$ cat config.mk
export PLATFORM = asap7
export DESIGN_NAME = stack
export DESIGN_NICKNAME = d
export VERILOG_FILES = /design/src/rtl/stack.sv
export SDC_FILE = /design/constraint.sdc
export NUM_CORES = 1
export LEC_CHECK = 0
export BUFFER_PORTS_ARGS = -buffer_cell BUFx3_ASAP7_75t_R
export CAP_MARGIN = 5
export CORE_UTILIZATION = 45
export CORNER = WC
export DETAILED_ROUTE_END_ITERATION = 8
export PLACE_DENSITY = 0.62
export REMOVE_ABC_BUFFERS = 1
export SYNTH_ARGS = -nofsm -noshare
export SYNTH_HDL_FRONTEND = slang
export SYNTH_SLANG_ARGS = --single-unit
$ cat constraint.sdc
# times in ps, capacitances in fF
create_clock -name clk -period 980 [get_ports clk]
set_input_delay 0 -clock clk [delete_from_list [all_inputs] [get_ports clk]]
set_output_delay 0 -clock clk [all_outputs]
set_load 1 [all_outputs]
$ cat src/rtl/stack.sv
// ---------------------------------------------------------------------------
// stack -- LIFO of {x,y} pairs with overflow/underflow/illegal detection.
//
// Parameters:
//   DEPTH : number of entries (2..256)
//   XW    : width of the x field
//   YW    : width of the y field
//
// Ports:
//   clk   : rising-edge clock
//   rst   : synchronous active-high reset (clears count, outputs and fail)
//   push  : push request, writes {xIn,yIn} on top of the stack
//   pop   : pop request, loads top entry into xOut/yOut on the next cycle
//   xIn   : x field of the entry to push
//   yIn   : y field of the entry to push
//   xOut  : registered x field of the last popped entry
//   yOut  : registered y field of the last popped entry
//   fail  : registered illegal-operation flag
//   empty : combinational, count == 0
//   full  : combinational, count == DEPTH
//   count : registered number of stored entries
//
// Optional feature macro: STACK_STICKY_FAIL_EN
//   undefined : fail pulses for one cycle after each illegal request
//   defined   : fail stays high after the first illegal request until rst
// ---------------------------------------------------------------------------
module stack #(
  parameter int DEPTH = 16,
  parameter int XW    = 4,
  parameter int YW    = 4
) (
  input  logic                           clk,
  input  logic                           rst,
  input  logic                           push,
  input  logic                           pop,
  input  logic [XW-1:0]                  xIn,
  input  logic [YW-1:0]                  yIn,
  output logic [XW-1:0]                  xOut,
  output logic [YW-1:0]                  yOut,
  output logic                           fail,
  output logic                           empty,
  output logic                           full,
  output logic [$clog2(DEPTH+1)-1:0]     count
);

  localparam int CW = $clog2(DEPTH + 1);
  localparam int AW = $clog2(DEPTH);
  localparam int EW = XW + YW;

  logic [EW-1:0] mem_r [DEPTH];
  logic [CW-1:0] count_r;
  logic [XW-1:0] x_out_r;
  logic [YW-1:0] y_out_r;
  logic          fail_r;

  logic          empty_s;
  logic          full_s;
  logic          push_ok_s;
  logic          pop_ok_s;
  logic          illegal_s;
  logic          fail_next_s;
  logic [AW-1:0] wr_idx_s;
  logic [AW-1:0] top_idx_s;
  logic [EW-1:0] top_entry_s;

  assign empty_s = (count_r == {CW{1'b0}});
  assign full_s  = (count_r == CW'(DEPTH));

  // Push writes at index count; pop reads the entry just below it.
  assign wr_idx_s    = count_r[AW-1:0];
  assign top_idx_s   = AW'(count_r - CW'(1));
  assign top_entry_s = mem_r[top_idx_s];

  // Classify the request: accepted push, accepted pop, or illegal.
  always_comb begin
    push_ok_s = 1'b0;
    pop_ok_s  = 1'b0;
    illegal_s = 1'b0;
    if (push && pop) begin
      illegal_s = 1'b1;
    end else if (push) begin
      if (full_s) begin
        illegal_s = 1'b1;
      end else begin
        push_ok_s = 1'b1;
      end
    end else if (pop) begin
      if (empty_s) begin
        illegal_s = 1'b1;
      end else begin
        pop_ok_s = 1'b1;
      end
    end else begin
      illegal_s = 1'b0;
    end
  end

  // Next value of the fail flag: pulse per illegal edge, or latch until reset.
  always_comb begin
    fail_next_s = 1'b0;
`ifdef STACK_STICKY_FAIL_EN
    fail_next_s = fail_r | illegal_s;
`else
    fail_next_s = illegal_s;
`endif
  end

  // Entry storage; not reset, since entries above count are never observable.
  always_ff @(posedge clk) begin
    if (!rst && push_ok_s) begin
      mem_r[wr_idx_s] <= {xIn, yIn};
    end
  end

  // Stack pointer, popped-data outputs and fail flag.
  always_ff @(posedge clk) begin
    if (rst) begin
      count_r <= {CW{1'b0}};
      x_out_r <= {XW{1'b0}};
      y_out_r <= {YW{1'b0}};
      fail_r  <= 1'b0;
    end else begin
      fail_r <= fail_next_s;
      if (push_ok_s) begin
        count_r <= count_r + CW'(1);
      end else if (pop_ok_s) begin
        count_r <= count_r - CW'(1);
        x_out_r <= top_entry_s[EW-1:YW];
        y_out_r <= top_entry_s[YW-1:0];
      end else begin
        count_r <= count_r;
      end
    end
  end

  assign xOut  = x_out_r;
  assign yOut  = y_out_r;
  assign fail  = fail_r;
  assign empty = empty_s;
  assign full  = full_s;
  assign count = count_r;

endmodule

Word-level counts from Yosys, hierarchy flattened
Memory sizes are Yosys's and may differ from the RTL's. A register that Yosys moved wholly into a read port is not among the register bits.
Index checks and enable logic that the tools add are counted.
- bitwise logic cells: 1
- equality and inequality tests: 1
- reduce and logical (&&, ||, !) cells: 6
- $add $sub $neg: 2
- muxes and demuxes: 16
- operator list (kind ; count):
    2-to-1 mux 1 bit ; 14
    2-to-1 mux 5 bit ; 2
    adder 5 x 1 -> 5 bit (second input constant) ; 1
    equality test 5 bit (second input constant) ; 1
    zero test 5 bit ; 1
    subtractor 5 x 1 -> 5 bit (second input constant) ; 1
    logical AND 1 bit ; 2
    AND reduction 2 bit ; 1
    nonzero test 2 bit ; 1
    zero test 1 bit ; 1
    NOT 1 bit ; 1
- input port bits: 12
- RAM bits: 128
- register bits: 6
- memories: 1
- logic and storage cells: 29
- output and inout port bits: 16
- memories (name ; words ; bits a word ; rd ports ; clocked after memory_dff ; write ports ; line ; text):
    mem_r ; 16 ; 8 ; 1 ; 1 ; 1 ; 50 ; logic [EW-1:0] mem_r [DEPTH];

Logic depth before layout (Yosys ltp)
- depth after elaboration: 7
- depth in mapped cells: 8

Worst setup path before layout
Ideal clock, no wire load.
- kind: reg2reg
- start: register count_r[0] (netlist: count[0])
- end: memory mem_r[13][6] (netlist name)
- clock period less this slack: 407.7 ps
- library setup time: 28.3 ps
- stages on the path, launching flop included: 9
- data arrival time: 379.4 ps
- required time: 951.7 ps
- slack: 572.3 ps
- path through: DFFHQNx1 > BUFx4f > INVx2 > NAND2x1 > OR5x1 > BUFx3 > BUFx3 > NAND2x1 > OA21x2
- longest elaborated chain between the ends: 7
- RTL lines (what ; line ; text):
    from (decl) ; 51 ; logic [CW-1:0] count_r;
    from (signal assigned) ; 118 ; count_r <= {CW{1'b0}};
    from (signal assigned) ; 125 ; count_r <= count_r + CW'(1);
    from (signal assigned) ; 127 ; count_r <= count_r - CW'(1);
    equality test 5 bit ; 67 ; assign full_s = (count_r == CW'(DEPTH));
    2-to-1 mux 1 bit ; 82 ; if (full_s) begin
    2-to-1 mux 1 bit ; 81 ; end else if (push) begin
    2-to-1 mux 1 bit ; 79 ; if (push && pop) begin
    logical AND 1 bit ; 110 ; if (!rst && push_ok_s) begin
    2-to-1 mux 1 bit ; 110 ;
    2-to-1 mux 1 bit (not written as such) ; 111 ; mem_r[wr_idx_s] <= {xIn, yIn};
    to (decl) ; 50 ;
Parallel ways exist; a longest one is shown, timed or not.

Worst setup path after layout
- start: register count_r[1] (netlist: count[1])
- end: memory mem_r[3][4] (netlist name)
The elaborated chain is that of the path after synthesis.

==> summary by stage <==
Outcome
The flow ran to the end, and the final reports show no timing, DRC or antenna violations.

Floorplanning
The height of the die is 16.9 um. The core footprint is 221 um^2. The die covers 287 um^2.

The floorplan step set the die width to 16.9 um. The initial utilization of the core area, before any placement, comes to 45.3%. The count of pins on the block boundary is 28. The number of placement rows is 55.

Synthesis
The sequential cell area fraction in the yosys report is 41.3%. Summing every instance area after synthesis gives 100 um^2. The most area-hungry cell type in the Yosys netlist is DFFHQNx1.

After synthesis, the mean cell area works out to 0.131 um^2. The synthesized design devotes to its leading area cell type 41.3% of total area. Sorting the synthesized cells by area gives the leading types as DFFHQNx1 41%, AO21x1 9.2%, NOR2x1 8.7%. Synthesis inferred 142 register bits. Counting distinct cell types in the post-synthesis netlist gives 35.

For this run, the number of Yosys warnings is 1. The post-synthesis cell count is 764.

CTS
The clock network latency to the later pin of the worst-skew pair is 126 ps. The TritonCTS buffer count is 17. The clock edge transition at the registers on the reported setup and hold paths is 23 ps. The number of clock sinks seen by CTS is 142.

The H-tree was split into 4 levels. The number of gates given a new drive strength after cts is 0. TritonCTS built the clock tree. The clock tree root driver cell is BUFx4. The maximum root-to-sink buffer count is 2.

The quantity of hold-fixing buffers added after cts is 33. The number of setup buffers added after CTS is 0.

Timing
Setup total negative slack on the finished layout was measured at 0 ps. The worst slew slack as a fraction of its limit is 22.9%. The maximum achievable frequency is 1550 MHz. For the pin with the worst max-slew slack, the measured transition is 247 ps.

On the final layout, the worst clock skew is 8.51 ps. The number of pins with negative max-slew slack in the final report is 0. Setup violations remaining at the end of the flow were counted as 0. The hold violation count in the final report was 0. Of the available clock period, the critical path in the final layout requires 65.9%. The worst path in the final design needs a cycle of 646 ps, including I/O delays and setup. Setup repair after global routing left no endpoint under its margin. On the final layout, the worst hold slack is 1.94 ps.

Global routing
The number of global-route vias before repair came to 5995. The first global-routing pass estimated 3190 um of wire. The overall fraction of global-route tracks in use is 8.83%. The total overflow left after global routing is 0. The largest net degree at the start of global routing is 50.

Layout
The finished layout holds 898 standard cells, fillers aside. The final core area utilization is 48.6%. The count of nets after finishing is 787. The layout cell share with drive strength beyond 1 is 29.9%. The repair_antennas step left the layout with diodes totalling 0.

The top cell types in the final layout, fill and taps aside, are 141 x DFFHQNx1, 106 x AO21x1, 100 x NOR2x1, 87 x NAND2x1, 49 x OA21x2. The synthesis-to-finish area growth is 7.27%. The most common cell after layout, fill and taps aside is DFFHQNx1.

Detailed routing
The via count is 6647. The first detailed-routing pass took 4 iterations. Summed over all layers, the routed wires come to 2030 um.

The routed length per placed instance is 2.26 um. The via density per instance is 7.40. For this block, the initial DRC count from the detailed router was 193. For this run, design rule violations remaining after detail routing come to 0.

The number of antenna-violating nets in the routed design is 0.

Critical path
At the worst endpoint, the arrival time is 765 ps. The required time at the worst-slack endpoint is 1099 ps. Across all register-to-register paths, the minimum setup slack is 334 ps.

The startpoint type of the worst setup path is a flop. The largest fanout on the critical path is 49. The critical path capture point type is a flop.

The worst setup path is of the reg2reg kind.

Power and ir drop
The sequential group share of total power is 43.4%. In this run the static leakage power is 1340 nW. The post-route total power is 0.000476 W. The internal power contribution is 0.000348 W.

The share of power burned in the clock network is 32.9%. The combinational power share is 23.8%. Net switching is 26.6% of the power. The worst vdd rail ir drop is 0.00128 V.

The switching power of the nets is 0.000127 W. In this run the power density over the cells is 4420 nW/um^2.

Min path
The type of the worst min-delay path is in2reg.

Job
The tool flagged a number of max-cap violations equal to 0.

Placed design
The number of placed instances, taps included, is 832. The number of port buffers is 27. The congestion estimate from routability-driven global placement came to 0.575.

The final HPWL from detailed placement is 1300 um.
==> stage by stage <==
step	setup slack [ps]	area, um^2
global route	313	108
global placement	364	98.6
detailed placement	360	98.6
finish	334	108
floorplan	63.8	92.7
CTS	347	108
==> critical path, cell delays in order (launching register included) <==
cell	delay, ps
DFFHQNx3	204
BUFx3	124
NOR2x1	48
AND3x1	130
NOR2x1	43
AO21x1	40
BUFx2	30
==> cell type report <==
type,count,area (um^2)
clock buffer,25,5.72
clock inverter,7,0.831
fill,1091,114
inverter,49,2.27
multi-input combinational,501,49.1
sequential,142,41.4
tap,110,3.21
timing repair buffer,64,5.07
==> synth_stat cells <==
cell and n:
DFFHQNx1 142, AO21x1 106, NOR2x1 100, NAND2x1 87, OA21x2 49, INVx1 43, AND2x2 37, OA211x2 34
BUFx2 29, BUFx3 21, AO221x1 16, AO32x1 16, BUFx6f 16, AND4x1 10, AND3x1 9, AOI221x1 8
BUFx12f 4, INVx2 4, OR3x1 4, AO21x2 3, OR4x1 3, OR5x1 3, XNOR2x2 3, AND4x2 2
AOI21x1 2, BUFx4f 2, OAI21x1 2, OR2x2 2, AND2x4 1, AND5x2 1, INVx3 1, INVx4 1
NOR2x2 1, NOR3x1 1, XNOR2x1 1
==> power by group through the flow <==
stage               registers, W  clock network [W]   logic, W
floorplan               0.000211                  0  0.0000908
global placement        0.000211                  0   0.000109
detailed placement      0.000211                  0   0.000109
CTS                     0.000206           0.000157   0.000113
global route            0.000208           0.000162   0.000119
finish                  0.000206           0.000156   0.000113
==> state kept, by name, summed over array words and instances, names as in the netlist <==
| name | count |
|---|---|
| count | 5 |
| xOut | 4 |
| mem_r | 128 |
| yOut | 4 |
| fail | 1 |
==> layer usage <==
layer  wire length [um]  track usage [%]  vias up  part of all wire (%)
M7                    0                0        -                     0
M6                    0                0        0                     0
M5                   30             1.85        0                   1.5
M4                  154             1.87       37                   7.6
M3                  947             16.9      332                    47
M2                  897             22.6     3669                    44
M1                    -                -     2609                     -
==> final timing paths <==
| path | start | depth (start not counted) | endpoint |
|---|---|---|---|
| worst max-delay path | count[1] | 6 | mem_r[3][4] |
| worst min-delay path | yIn[2] | 4 | mem_r[1][2] |
| worst max register to register | count[1] | 6 | mem_r[3][4] |
| worst min register to register | mem_r[15][3] | 2 | mem_r[15][3] |
==> kinds of logic (layout without fill, tap and decap cells) <==
group                     Yosys count  in the layout  synth area share [%]
DFF                               142            142                  41.3
AOI/OAI and AO/OA                 236            236                  24.8
xor gates and xnor gates            4              4                 0.654
and+or+nand+nor                   261            261                  23.5
buffers and inverters             121            145                  9.81
Power figures use the tool's default switching activity.
